This design was run with modified .lib files in place of the original ASAP7 PDK's. Gate delays, capacitances and power were changed (see the excerpt below), so these are not the results of the original ASAP7. The PDK's .lef, .gds and wire RC files are unchanged.

==> src/rtl/cdb_arbiter_pkg.sv <==
// cdb_arbiter_pkg: shared packet type and requester indices for the CDB arbiter
package cdb_arbiter_pkg;
    localparam int NREQ = 4;
    localparam int INT  = 0;
    localparam int LWSW = 1;
    localparam int MULT = 2;
    localparam int DIV  = 3;

    typedef struct packed {
        logic [6:0]  tag;
        logic [31:0] data;
        logic        branch;
        logic        branch_taken;
    } cdb_pkt_t;
endpackage

==> src/rtl/cdb_arbiter_if.sv <==
// cdb_arbiter_if: requester handshake and broadcast bus of the CDB arbiter
interface cdb_arbiter_if;
    import cdb_arbiter_pkg::*;
    logic [NREQ-1:0]           req_valid;
    cdb_pkt_t [NREQ-1:0]       req_pkt;
    logic [NREQ-1:0]           req_ready;
    logic                      cdb_valid;
    logic [6:0]                cdb_tag;
    logic [31:0]               cdb_data;
    logic                      cdb_branch;
    logic                      cdb_branch_taken;

    modport master (
        output req_valid, req_pkt,
        input  req_ready, cdb_valid, cdb_tag, cdb_data, cdb_branch, cdb_branch_taken
    );
    modport slave (
        input  req_valid, req_pkt,
        output req_ready, cdb_valid, cdb_tag, cdb_data, cdb_branch, cdb_branch_taken
    );
endinterface

==> src/rtl/cdb_arbiter_rr_arbiter4.sv <==
// rr_arbiter4: combinational 4-way round-robin pick starting at ptr_i
module rr_arbiter4 (
    input  logic [3:0] req_i,
    input  logic [1:0] ptr_i,
    output logic [3:0] grant_o,
    output logic [1:0] idx_o
);
    logic [1:0] j;

    // scan from farthest to nearest offset so the nearest requester wins
    always_comb begin
        grant_o = '0;
        idx_o   = '0;
        j       = '0;
        for (int k = 3; k >= 0; k--) begin
            j = ptr_i + 2'(k);
            if (req_i[j]) begin
                grant_o = 4'b0001 << j;
                idx_o   = j;
            end
        end
    end
endmodule

==> src/rtl/cdb_arbiter.sv <==
// cdb_arbiter: per-requester hold slots, round-robin grant, registered CDB broadcast
module cdb_arbiter
    import cdb_arbiter_pkg::*;
(
    input logic         clk,
    input logic         rst,
    cdb_arbiter_if.slave bus
);
    logic [NREQ-1:0]     hold_vld_q, hold_vld_d, grant, ready, xfer;
    cdb_pkt_t [NREQ-1:0] hold_pkt_q, hold_pkt_d;
    logic [1:0]          rr_ptr_q, rr_ptr_d, win;
    logic                cdb_valid_q, cdb_valid_d;
    cdb_pkt_t            cdb_pkt_q, cdb_pkt_d;

    rr_arbiter4 u_arb (
        .req_i  (hold_vld_q),
        .ptr_i  (rr_ptr_q),
        .grant_o(grant),
        .idx_o  (win)
    );

    // a granted slot frees up this edge, so it can be refilled while it broadcasts
    assign ready         = ~hold_vld_q | grant;
    assign xfer          = bus.req_valid & ready;
    assign bus.req_ready = ready;

    // next state: free the winner, capture new transfers, broadcast or idle with zeros
    always_comb begin
        hold_vld_d  = (hold_vld_q & ~grant) | xfer;
        hold_pkt_d  = hold_pkt_q;
        for (int i = 0; i < NREQ; i++)
            hold_pkt_d[i] = xfer[i] ? bus.req_pkt[i] : hold_pkt_q[i];
        cdb_valid_d = |grant;
        cdb_pkt_d   = |grant ? hold_pkt_q[win] : '0;
        rr_ptr_d    = |grant ? win + 2'd1 : rr_ptr_q;
    end

    // state registers; reset empties every slot and silences the bus immediately
    always_ff @(posedge clk or posedge rst) begin
        if (rst) begin
            hold_vld_q  <= '0;
            hold_pkt_q  <= '0;
            rr_ptr_q    <= '0;
            cdb_valid_q <= 1'b0;
            cdb_pkt_q   <= '0;
        end else begin
            hold_vld_q  <= hold_vld_d;
            hold_pkt_q  <= hold_pkt_d;
            rr_ptr_q    <= rr_ptr_d;
            cdb_valid_q <= cdb_valid_d;
            cdb_pkt_q   <= cdb_pkt_d;
        end
    end

    assign bus.cdb_valid        = cdb_valid_q;
    assign bus.cdb_tag          = cdb_pkt_q.tag;
    assign bus.cdb_data         = cdb_pkt_q.data;
    assign bus.cdb_branch       = cdb_pkt_q.branch;
    assign bus.cdb_branch_taken = cdb_pkt_q.branch_taken;
endmodule

==> src/flat_wrapper.sv <==
// flat-port wrapper written by rule: the top's interface ports become plain ports
module cdb_arbiter_flat import cdb_arbiter_pkg::*;
  (clk, rst, bus_req_valid, bus_req_pkt, bus_req_ready, bus_cdb_valid, bus_cdb_tag, bus_cdb_data, bus_cdb_branch, bus_cdb_branch_taken);
  cdb_arbiter_if bus_i ();
  input logic clk;
  input logic rst;
  input wire logic [$bits(bus_i.req_valid)-1:0] bus_req_valid;
  input wire logic [$bits(bus_i.req_pkt)-1:0] bus_req_pkt;
  output wire logic [$bits(bus_i.req_ready)-1:0] bus_req_ready;
  output wire logic [$bits(bus_i.cdb_valid)-1:0] bus_cdb_valid;
  output wire logic [$bits(bus_i.cdb_tag)-1:0] bus_cdb_tag;
  output wire logic [$bits(bus_i.cdb_data)-1:0] bus_cdb_data;
  output wire logic [$bits(bus_i.cdb_branch)-1:0] bus_cdb_branch;
  output wire logic [$bits(bus_i.cdb_branch_taken)-1:0] bus_cdb_branch_taken;
  assign bus_i.req_valid = bus_req_valid;
  assign bus_i.req_pkt = bus_req_pkt;
  assign bus_req_ready = bus_i.req_ready;
  assign bus_cdb_valid = bus_i.cdb_valid;
  assign bus_cdb_tag = bus_i.cdb_tag;
  assign bus_cdb_data = bus_i.cdb_data;
  assign bus_cdb_branch = bus_i.cdb_branch;
  assign bus_cdb_branch_taken = bus_i.cdb_branch_taken;
  cdb_arbiter u_core (.clk(clk), .rst(rst), .bus(bus_i));
endmodule
==> config.mk <==
export PLATFORM = asap7
export DESIGN_NAME = cdb_arbiter_flat
export DESIGN_NICKNAME = d
export VERILOG_FILES = /design/src/rtl/cdb_arbiter_pkg.sv /design/src/rtl/cdb_arbiter_if.sv /design/src/rtl/cdb_arbiter_rr_arbiter4.sv /design/src/rtl/cdb_arbiter.sv /design/src/flat_wrapper.sv
export SDC_FILE = /design/constraint.sdc
export NUM_CORES = 1
export LEC_CHECK = 0
export ABC_AREA = 1
export BUFFER_PORTS_ARGS = -buffer_cell BUFx2_ASAP7_75t_R
export CAP_MARGIN = 20
export CORE_UTILIZATION = 35
export CORNER = TC
export CTS_BUF_LIST = BUFx2_ASAP7_75t_R
export CTS_CLUSTER_SIZE = 20
export DETAILED_ROUTE_END_ITERATION = 8
export GPL_ROUTABILITY_DRIVEN = 1
export GPL_TIMING_DRIVEN = 0
export PLACE_DENSITY_LB_ADDON = 0.25
export SYNTH_ARGS = -nofsm -noshare
export SYNTH_HDL_FRONTEND = slang
export SYNTH_HIERARCHICAL = 1
export SYNTH_MINIMUM_KEEP_SIZE = 0
export SYNTH_SLANG_ARGS = --single-unit
export TC_NLDM_LIB_FILES = /design/modified/asap7sc7p5t_AO_RVT_TT_nldm_211120.lib /design/modified/asap7sc7p5t_INVBUF_RVT_TT_nldm_220122.lib /design/modified/asap7sc7p5t_OA_RVT_TT_nldm_211120.lib /design/modified/asap7sc7p5t_SIMPLE_RVT_TT_nldm_211120.lib /design/modified/asap7sc7p5t_SEQ_RVT_TT_nldm_220123.lib
==> constraint.sdc <==
# times in ps, capacitances in fF
create_clock -name clk -period 983 [get_ports clk]
set_input_delay 196.6 -clock clk [delete_from_list [all_inputs] [get_ports clk]]
set_output_delay 196.6 -clock clk [all_outputs]
set_load 5 [all_outputs]
==> asap7_excerpts/config.mk <==
# Excerpt of asap7/config.mk
# A value set with ?= is a default, which the design's own settings replace.
export DONT_USE_CELLS          = *x1p*_ASAP7* *xp*_ASAP7*
export DONT_USE_CELLS          += SDF* ICG*
export IO_PLACER_H             ?= M4
export IO_PLACER_V             ?= M5
export PLACE_DENSITY ?= 0.60
export MIN_ROUTING_LAYER       ?= M2
export MIN_CLK_ROUTING_LAYER   ?= M4
export MAX_ROUTING_LAYER       ?= M7
==> asap7_excerpts/tech.lef <==
# Excerpt of asap7/lef/asap7_tech_1x_201209.lef
LAYER M2
  TYPE ROUTING ;
  DIRECTION HORIZONTAL ;
  WIDTH 0.018 ;
  PITCH 0.045 0.036 ;
END M2
LAYER M3
  TYPE ROUTING ;
  DIRECTION VERTICAL ;
  PITCH 0.036 ;
  WIDTH 0.018 ;
END M3
LAYER M4
  TYPE ROUTING ;
  DIRECTION HORIZONTAL ;
  PITCH 0.048 ;
  WIDTH 0.024 ;
END M4
LAYER M5
  TYPE ROUTING ;
  DIRECTION VERTICAL ;
  PITCH 0.048 ;
  WIDTH 0.024 ;
END M5
LAYER M6
  TYPE ROUTING ;
  DIRECTION HORIZONTAL ;
  PITCH 0.064 ;
  WIDTH 0.032 ;
END M6
LAYER M7
  TYPE ROUTING ;
  DIRECTION VERTICAL ;
  PITCH 0.064 ;
  WIDTH 0.032 ;
  TYPE ROUTING ;
  DIRECTION VERTICAL ;
END M7
# Excerpt of asap7/lef/asap7sc7p5t_28_R_1x_220121a.lef
SITE asap7sc7p5t
  CLASS CORE ;
  SIZE 0.054 BY 0.270 ;
END asap7sc7p5t
==> asap7_excerpts/setRC.tcl <==
# Excerpt of asap7/setRC.tcl
# kohm/um and fF/um, for estimates until the routed wires are extracted.
set_layer_rc -layer M2 -resistance 4.62311E-02 -capacitance 1.84542E-01
set_layer_rc -layer M3 -resistance 3.63251E-02 -capacitance 1.53955E-01
set_layer_rc -layer M4 -resistance 2.03083E-02 -capacitance 1.89434E-01
set_layer_rc -layer M5 -resistance 1.93005E-02 -capacitance 1.71593E-01
set_layer_rc -layer M6 -resistance 1.18619E-02 -capacitance 1.76146E-01
set_layer_rc -layer M7 -resistance 1.25311E-02 -capacitance 1.47030E-01
set_wire_rc -signal -resistance 3.23151E-02 -capacitance 1.73323E-01
set_wire_rc -clock -resistance 5.13971E-02 -capacitance 1.44549E-01
==> asap7_excerpts/modified/cells.lib <==
/* modified .lib: these are not the original PDK's values */
/* An excerpt, not the whole library; the values are the modified ones that the flow read. It holds,
   for a selection of cell families, the type with the most instances after synthesis. Some cells of
   the worst setup path after layout are included. Delay tables are given for some arcs of that
   path, cut to the rows and columns near its slews and loads. The other tables are samples, cut to
   their first index points. All files have the units and conditions of the first. Other cells,
   attributes and tables are omitted. */
/* /design/modified/asap7sc7p5t_AO_RVT_TT_nldm_211120.lib (modified) */
library (asap7sc7p5t_AO_RVT_TT_nldm_211120) {
  delay_model : table_lookup;
  capacitive_load_unit (1,ff);
  leakage_power_unit : "1pW";
  time_unit : "1ps";
  voltage_unit : "1V";
  nom_voltage : 0.7;
  lu_table_template (delay_template_7x7_x1) {
    variable_1 : input_net_transition;
    variable_2 : total_output_net_capacitance;
  }
  cell (AOI21x1_ASAP7_75t_R) {
    area : 0.11664;
    leakage_power () {
      value : 78.7146;
    }
    pin (Y) {
      direction : output;
      function : "(!A1 * !B) + (!A2 * !B)";
      timing () {
        related_pin : "A2";
        timing_sense : negative_unate;
        timing_type : combinational;
        cell_rise (delay_template_7x7_x1) {
          index_1 ("20, 40");
          index_2 ("0.72, 1.44, 2.88");
          values ( \
            "20.6098, 25.0678, 33.3131", \
            "25.8075, 31.1799, 40.6446" \
          );
        }
      }
    }
    pin (A1) {
      direction : input;
      capacitance : 1.01239;
    }
    pin (A2) {
      direction : input;
      capacitance : 0.876593;
    }
    pin (B) {
      direction : input;
      capacitance : 1.03228;
    }
  }
}
/* /design/modified/asap7sc7p5t_INVBUF_RVT_TT_nldm_220122.lib (modified) */
library (asap7sc7p5t_INVBUF_RVT_TT_nldm_211120) {
  lu_table_template (delay_template_7x7_x1) {
    variable_1 : input_net_transition;
    variable_2 : total_output_net_capacitance;
  }
  power_lut_template (power_template_7x7_x1) {
    variable_1 : input_transition_time;
    variable_2 : total_output_net_capacitance;
  }
  cell (BUFx2_ASAP7_75t_R) {
    area : 0.0729;
    leakage_power () {
      value : 95.4982;
    }
    pin (Y) {
      direction : output;
      function : "A";
    }
    pin (A) {
      direction : input;
      capacitance : 0.619764;
    }
  }
  cell (BUFx6f_ASAP7_75t_R) {
    area : 0.1458;
    pin (Y) {
      direction : output;
      function : "A";
      timing () {
        related_pin : "A";
        timing_sense : positive_unate;
        timing_type : combinational;
        cell_rise (delay_template_7x7_x1) {
          index_1 ("10, 20, 40, 80");
          index_2 ("5.76, 11.52, 23.04");
          values ( \
            "19.9666, 24.4807, 32.9041", \
            "23.4601, 27.9555, 36.3714", \
            "28.8221, 33.3669, 41.8248", \
            "36.1503, 40.7742, 49.243" \
          );
        }
      }
    }
    pin (A) {
      direction : input;
      capacitance : 1.39533;
    }
  }
  cell (INVx1_ASAP7_75t_R) {
    area : 0.04374;
    leakage_power () {
      value : 27.6258;
    }
    pin (Y) {
      direction : output;
      function : "!A";
      timing () {
        related_pin : "A";
        timing_sense : negative_unate;
        timing_type : combinational;
        cell_rise (delay_template_7x7_x1) {
          index_1 ("20, 40");
          index_2 ("2.88, 5.76, 11.52");
          values ( \
            "19.2598, 29.5363, 50.088", \
            "25.6949, 36.3653, 56.8868" \
          );
        }
      }
      internal_power () {
        related_pin : "A";
        rise_power (power_template_7x7_x1) {
          index_1 ("5, 10, 20");
          index_2 ("0.72, 1.44");
          values ( \
            "0.108203, 0.111034", \
            "0.103451, 0.106122", \
            "0.101785, 0.103473" \
          );
        }
      }
    }
    pin (A) {
      direction : input;
      capacitance : 0.539337;
    }
  }
}
/* /design/modified/asap7sc7p5t_OA_RVT_TT_nldm_211120.lib (modified) */
library (asap7sc7p5t_OA_RVT_TT_nldm_211120) {
  lu_table_template (delay_template_7x7_x1) {
    variable_1 : input_net_transition;
    variable_2 : total_output_net_capacitance;
  }
  power_lut_template (power_template_7x7_x1) {
    variable_1 : input_transition_time;
    variable_2 : total_output_net_capacitance;
  }
  cell (OAI21x1_ASAP7_75t_R) {
    area : 0.11664;
    leakage_power () {
      value : 113.469;
    }
    pin (Y) {
      direction : output;
      function : "(!A1 * !A2) + (!B)";
      timing () {
        related_pin : "A2";
        timing_sense : negative_unate;
        timing_type : combinational;
        cell_fall (delay_template_7x7_x1) {
          index_1 ("10, 20");
          index_2 ("1.44, 2.88, 5.76");
          values ( \
            "8.89374, 12.1732, 18.6532", \
            "10.6635, 14.1034, 20.5829" \
          );
        }
      }
      internal_power () {
        related_pin : "B";
        when : "(!A1 * A2)";
        rise_power (power_template_7x7_x1) {
          index_1 ("5, 10");
          index_2 ("0.72, 1.44");
          values ( \
            "0.316215, 0.319611", \
            "0.307004, 0.313155" \
          );
        }
      }
    }
    pin (A1) {
      direction : input;
      capacitance : 0.88992;
    }
    pin (A2) {
      direction : input;
      capacitance : 0.761998;
    }
    pin (B) {
      direction : input;
      capacitance : 1.00055;
    }
  }
}
/* /design/modified/asap7sc7p5t_SIMPLE_RVT_TT_nldm_211120.lib (modified) */
library (asap7sc7p5t_SIMPLE_RVT_TT_nldm_211120) {
  lu_table_template (delay_template_7x7_x1) {
    variable_1 : input_net_transition;
    variable_2 : total_output_net_capacitance;
  }
  cell (AND2x2_ASAP7_75t_R) {
    area : 0.08748;
    leakage_power () {
      value : 137.803;
    }
    pin (Y) {
      direction : output;
      function : "(A * B)";
      timing () {
        related_pin : "A";
        timing_sense : positive_unate;
        timing_type : combinational;
        cell_rise (delay_template_7x7_x1) {
          index_1 ("5, 10");
          index_2 ("1.44, 2.88, 5.76");
          values ( \
            "15.8935, 18.8242, 23.9161", \
            "16.8842, 19.8061, 24.9176" \
          );
        }
      }
    }
    pin (A) {
      direction : input;
      capacitance : 0.483326;
    }
    pin (B) {
      direction : input;
      capacitance : 0.526322;
    }
  }
  cell (NAND2x1_ASAP7_75t_R) {
    area : 0.08748;
    leakage_power () {
      value : 58.3907;
    }
    pin (Y) {
      direction : output;
      function : "(!A) + (!B)";
      timing () {
        related_pin : "A";
        timing_sense : negative_unate;
        timing_type : combinational;
        cell_rise (delay_template_7x7_x1) {
          index_1 ("5, 10, 20");
          index_2 ("0.72, 1.44, 2.88");
          values ( \
            "11.5186, 14.8088, 21.2263", \
            "13.4227, 16.8209, 23.217", \
            "17.4833, 20.8175, 27.2928" \
          );
        }
      }
    }
    pin (A) {
      direction : input;
      capacitance : 0.772343;
    }
    pin (B) {
      direction : input;
      capacitance : 0.772458;
    }
  }
  cell (NOR2x1_ASAP7_75t_R) {
    area : 0.08748;
    leakage_power () {
      value : 62.3677;
    }
    pin (Y) {
      direction : output;
      function : "(!A * !B)";
    }
    pin (A) {
      direction : input;
      capacitance : 1.02139;
    }
    pin (B) {
      direction : input;
      capacitance : 1.03752;
    }
  }
  cell (NOR2x2_ASAP7_75t_R) {
    area : 0.1458;
    pin (Y) {
      direction : output;
      function : "(!A * !B)";
      timing () {
        related_pin : "B";
        timing_sense : negative_unate;
        timing_type : combinational;
        cell_fall (delay_template_7x7_x1) {
          index_1 ("10, 20, 40");
          index_2 ("5.76, 11.52");
          values ( \
            "13.2003, 20.785", \
            "16.0133, 23.5505", \
            "21.0742, 29.286" \
          );
        }
      }
    }
    pin (A) {
      direction : input;
      capacitance : 1.96941;
    }
    pin (B) {
      direction : input;
      capacitance : 2.09185;
    }
  }
  cell (OR3x1_ASAP7_75t_R) {
    area : 0.08748;
    leakage_power () {
      value : 61.2476;
    }
    pin (Y) {
      direction : output;
      function : "(A) + (B) + (C)";
      timing () {
        related_pin : "A";
        timing_sense : positive_unate;
        timing_type : combinational;
        cell_rise (delay_template_7x7_x1) {
          index_1 ("5, 10");
          index_2 ("0.72, 1.44, 2.88");
          values ( \
            "11.442, 14.0739, 19.0754", \
            "12.8831, 15.51, 20.5194" \
          );
        }
      }
    }
    pin (A) {
      direction : input;
      capacitance : 0.502783;
    }
    pin (B) {
      direction : input;
      capacitance : 0.470103;
    }
    pin (C) {
      direction : input;
      capacitance : 0.470346;
    }
  }
  cell (TIEHIx1_ASAP7_75t_R) {
    area : 0.04374;
    leakage_power () {
      value : 0.806686;
    }
    pin (H) {
      direction : output;
      function : "1";
    }
  }
}
/* /design/modified/asap7sc7p5t_SEQ_RVT_TT_nldm_220123.lib (modified) */
library (asap7sc7p5t_SEQ_RVT_TT_nldm_220123) {
  lu_table_template (delay_template_7x7) {
    variable_1 : input_net_transition;
    variable_2 : total_output_net_capacitance;
  }
  power_lut_template (passive_power_template_7x1) {
    variable_1 : input_transition_time;
  }
  cell (DFFASRHQNx1_ASAP7_75t_R) {
    area : 0.37908;
    leakage_power () {
      value : 135.621;
    }
    pin (QN) {
      direction : output;
      function : "IQN";
      timing () {
        related_pin : "CLK";
        timing_sense : non_unate;
        timing_type : rising_edge;
        cell_fall (delay_template_7x7) {
          index_1 ("10, 20, 40");
          index_2 ("1.44, 2.88");
          values ( \
            "74.8224, 86.1818", \
            "79.0211, 90.3828", \
            "86.1024, 97.4674" \
          );
        }
      }
    }
    pin (CLK) {
      direction : input;
      capacitance : 0.374948;
      internal_power () {
        when : "(!D * !RESETN * !SETN * !QN)";
        rise_power (passive_power_template_7x1) {
          index_1 ("5, 10, 20");
          values ( \
            "0.267014, 0.264108, 0.259228" \
          );
        }
      }
    }
    pin (D) {
      direction : input;
      capacitance : 0.45496;
    }
    pin (RESETN) {
      direction : input;
      capacitance : 0.59923;
    }
    pin (SETN) {
      direction : input;
      capacitance : 0.874355;
    }
    ff (IQN,IQNN) {
      clear : "!SETN";
      clocked_on : "CLK";
      next_state : "!D";
      preset : "!RESETN";
    }
  }
}
# results with the modified .lib
Use of the excerpt's cells after synthesis.
Instances and area: OAI21x1 (number 472, area of all instances 55.054 um2); INVx1 (number 399, area of all instances 17.452 um2); DFFASRHQNx1 (number 212, area of all instances 80.365 um2); NOR2x1 (number 138, area of all instances 12.072 um2); AND2x2 (number 45, area of all instances 3.937 um2); BUFx2 (number 43, area of all instances 3.135 um2); NAND2x1 (number 15, area of all instances 1.312 um2); BUFx6f (number 7, area of all instances 1.021 um2); NOR2x2 (number 6, area of all instances 0.875 um2); OR3x1 (number 3, area of all instances 0.262 um2); AOI21x1 (number 1, area of all instances 0.117 um2); TIEHIx1 (number 1, area of all instances 0.044 um2); types not in the excerpt (11) (number 91, area of all instances 8.048 um2); all cells (number 1433, area of all instances 183.693 um2).

Worst setup path after layout, arc by arc. With extracted wires. A load is pins plus wire; the timer also models wire resistance, so a delay can differ from the table's value at that load.

Kind: register to output. Launch clock arrival: 107.1 ps.

Arcs: DFFASRHQNx1 (pins CLK->QN, edges rise->fall, wire delay to the input 0.0 ps, slew at the input 23.6 ps, fanout 2, load capacitance 1.59 fF, arc delay 81.4 ps); INVx1 (pins A->Y, edges fall->rise, wire delay to the input 0.2 ps, slew at the input 36.1 ps, fanout 3, load capacitance 3.45 fF, arc delay 26.4 ps); BUFx6f (pins A->Y, edges rise->rise, wire delay to the input 0.4 ps, slew at the input 34.7 ps, fanout 10, load capacitance 9.38 fF, arc delay 29.6 ps); NOR2x1 (pins A->Y, edges rise->fall, wire delay to the input 0.9 ps, slew at the input 21.1 ps, fanout 3, load capacitance 3.86 fF, arc delay 19.8 ps); NOR2x2 (pins B->Y, edges fall->rise, wire delay to the input 0.3 ps, slew at the input 26.8 ps, fanout 3, load capacitance 2.78 fF, arc delay 13.6 ps); OAI21x1 (pins A2->Y, edges rise->fall, wire delay to the input 0.4 ps, slew at the input 16.9 ps, fanout 5, load capacitance 5.25 fF, arc delay 18.5 ps); AOI21x1 (pins A2->Y, edges fall->rise, wire delay to the input 0.7 ps, slew at the input 31.2 ps, fanout 1, load capacitance 1.14 fF, arc delay 26.4 ps); OAI21x1 (pins B->Y, edges rise->fall, wire delay to the input 0.1 ps, slew at the input 30.2 ps, fanout 1, load capacitance 1.12 fF, arc delay 12.6 ps); INVx2 (pins A->Y, edges fall->rise, wire delay to the input 0.1 ps, slew at the input 13.5 ps, fanout 3, load capacitance 4.46 fF, arc delay 14.0 ps); NOR2x2 (pins B->Y, edges rise->fall, wire delay to the input 0.5 ps, slew at the input 21.1 ps, fanout 6, load capacitance 9.44 fF, arc delay 20.2 ps); INVx2 (pins A->Y, edges fall->rise, wire delay to the input 1.6 ps, slew at the input 39.1 ps, fanout 3, load capacitance 4.15 fF, arc delay 20.9 ps); BUFx2 (pins A->Y, edges rise->rise, wire delay to the input 0.4 ps, slew at the input 25.8 ps, fanout 1, load capacitance 5.13 fF, arc delay 33.6 ps).

Arrival time: 429.8 ps. Required time: 786.4 ps. Path slack: 356.6 ps.

# results with the modified .lib
==> run_results.csv <==
group,metric,value,unit
logic_synthesis,ys_seq_area_share,43.7,%
worst_setup_path,startpoint,"u_core/rr_ptr_q[0]",
floorplan,io_pins,216,
detailed_routing,wl_per_cell,2.17,um
clock_tree,cts_tree,"built",
global_route,grt_pass1_vias,12500,
floorplan,start_util,35.5,%
logic_synthesis,yosysWarnings,34,
final_layout,drive_above_1_share,23.6,%
logic_synthesis,async_flop_share,100,%
clock_tree,cts_buffers,35,
detailed_routing,vias,13000,
worst_setup_path,r2r_start,"u_core/rr_ptr_q[1]",
timing,fmax,1600,MHz
clock_tree,clockRootBuffer,"BUFx2",
floorplan,fp.dieW,24.9,um
timing,fin_crit,626,ps
final_layout,layout_common_cells,"OAI21x1 (472), INVx1 (405), BUFx2 (297)",
logic_synthesis,dominantRegCellSynth,"DFFASRHQNx1",
detailed_routing,drc,0,
logic_synthesis,synthCells,1433,
worst_setup_path,critPathKind,"reg -> out",
global_route,grtUsageTotal,8.94,%
final_layout,syn2layout_area_growth,18.8,%
clock_tree,cts-resized-gates,0,
clock_tree,clock_sinks,212,
timing,rsz0062_at_grt,"no",
detailed_routing,drtPass1Iterations,4,
clock_tree,clk_latency,108,ps
logic_synthesis,yosysTopAreaCell,"DFFASRHQNx1",
worst_setup_path,endpoint_kind,"output port",
timing,drv_slew,0,
final_layout,fillCellCount,2810,
final_layout,multi_input_area,75.0,um2
clock_tree,clk_pin_slew_worst_paths,24,ps
placed_design,dp_hpwl,3470,um
timing,slew_headroom,65.0,%
global_route,grt_pass1_wl,6840,um
logic_synthesis,ys_top_cells_by_area,"DFFASRHQNx1 (44%), OAI21x1 (30%), INVx1 (9.5%)",
timing,tightestPinTransition,112,ps
worst_setup_path,crit_required,786,ps
detailed_routing,first_iter_violations,122,
flow_run,max-cap-violations,0,
placed_design,port_buffers,215,
final_layout,nNetsFinal,2069,
worst_setup_path,cp.arrival,430,ps
logic_synthesis,netlist_area,184,um2
global_route,grt_overflow,0,
timing,tns,0,ps
logic_synthesis,syn_avg_cell_area,0.128,um2
floorplan,rows,84,
timing,skew,12.6,ps
logic_synthesis,ys_types,23,
logic_synthesis,synth_top_area_share,43.7,%
final_layout,n_antenna_cell,0,
global_route,grt_max_degree,64,
final_layout,layout_commonest_cell,"OAI21x1",
timing,setup_violations,0,
detailed_routing,avgViaCountPerCell,6.25,
floorplan,die-area,620,um2
floorplan,coreArea,518,um2
detailed_routing,wl,4510,um
worst_setup_path,crit_path_start_kind,"flip-flop",
timing,period_share,63.7,%
run_status,status,"completed",
worst_hold_path,hp-start,"u_core/rr_ptr_q[0]",
clock_tree,cts_hold_buffers,0,
floorplan,fp.dieH,24.9,um
timing,hold_viol_final,0,
final_layout,regArea,80.4,um2
worst_hold_path,hp-class,"reg -> reg",
clock_tree,htree_num_levels,2,
placed_design,place_congestion,0.542,
clock_tree,postCtsSetupBuffers,0,
logic_synthesis,synth-seq-cells,212,
clock_tree,cts_max_path_buffers,3,
worst_setup_path,cp_max_fo,10,
detailed_routing,drtAntennaViolNets,0,
[layer usage]
layer	wire, um	GRT usage (%)	up-vias	share of wire [%]
M1	-	-	4983	-
M2	1810	21.0	7195	40
M3	2180	17.9	658	48
M4	350	2.50	179	7.8
M5	180	2.30	0	4.0
M6	0	0	0	0
M7	0	0	-	0
[state kept, by name, indices dropped and copies added (netlist names)]
register	count
u_core/hold_vld_q	4
u_core/rr_ptr_q	2
u_core/bus.cdb_branch_taken	1
u_core/hold_pkt_q	164
u_core/bus.cdb_data	32
u_core/bus.cdb_tag	7
u_core/bus.cdb_valid	1
u_core/bus.cdb_branch	1
[kinds of logic (layout without fill, tap and decap cells)]
group / Yosys count / in the layout / synth area share [%]
other cells: 1 / 212 / 0.0238
flops: 212 / 212 / 43.7
simple gates: 214 / 214 / 10.6
buf+inv: 530 / 799 / 15.4
compound gates: 476 / 476 / 30.2
[critical path: stages, from the launching register on]
cell and delay (ps):
DFFASRHQNx1 81, INVx1 26, BUFx6f 30, NOR2x1 20
NOR2x2 14, OAI21x1 19, AOI21x1 26, OAI21x1 13
INVx2 14, NOR2x2 20, INVx2 21, BUFx2 34
[metrics by stage]
stage	area, um2	hold WS, ps	setup slack (ps)	instances	utilization (%)
6_report	218	62.0	357	2081	42.1
5_1_grt	218	64.7	323	2081	42.1
4_1_cts	218	62.9	348	2081	42.1
3_5_place_dp	215	64.1	475	2030	41.5
3_3_place_gp	213	63.7	168	2027	41.2
2_1_floorplan	193	61.3	371	1644	-
[cell usage after synthesis (3+ instances only)]
master       instances
OAI21x1            472
AND2x2              45
INVx2               49
BUFx6f               7
NOR2x1             138
OR3x1                3
NAND2x2              4
INVx1              399
BUFx12f              6
DFFASRHQNx1        212
BUFx2               43
BUFx3               25
NAND2x1             15
NOR2x2               6
[worst paths after layout]
check	slack, ps	to	cells after the start
setup / recovery	357	bus_req_ready[3]	11
setup reg to reg	579	u_core/bus.cdb_data[27]	15
hold reg to reg	62	u_core/rr_ptr_q[0]	1
min in group asynchronous	92	u_core/bus.cdb_data[23]	2
max in group asynchronous	714	u_core/hold_pkt_q[87]	4
hold / removal	62	u_core/rr_ptr_q[0]	1
[cell type report]
| class | count | area share, % |
|---|---|---|
| inverters | 449 | 9.36 |
| clock inverters | 12 | 0.281 |
| repair buffers | 218 | 7.78 |
| tie cells | 212 | 4.25 |
| plain buffers | 81 | 3.63 |
| multi-input cells | 690 | 34.3 |
| well taps | 168 | 2.24 |
| flip-flops and latches | 212 | 36.8 |
| clock buffers | 39 | 1.30 |
Power is not shown: default switching activity piles up to over one toggle a cycle in this logic, so the estimate is an artifact.
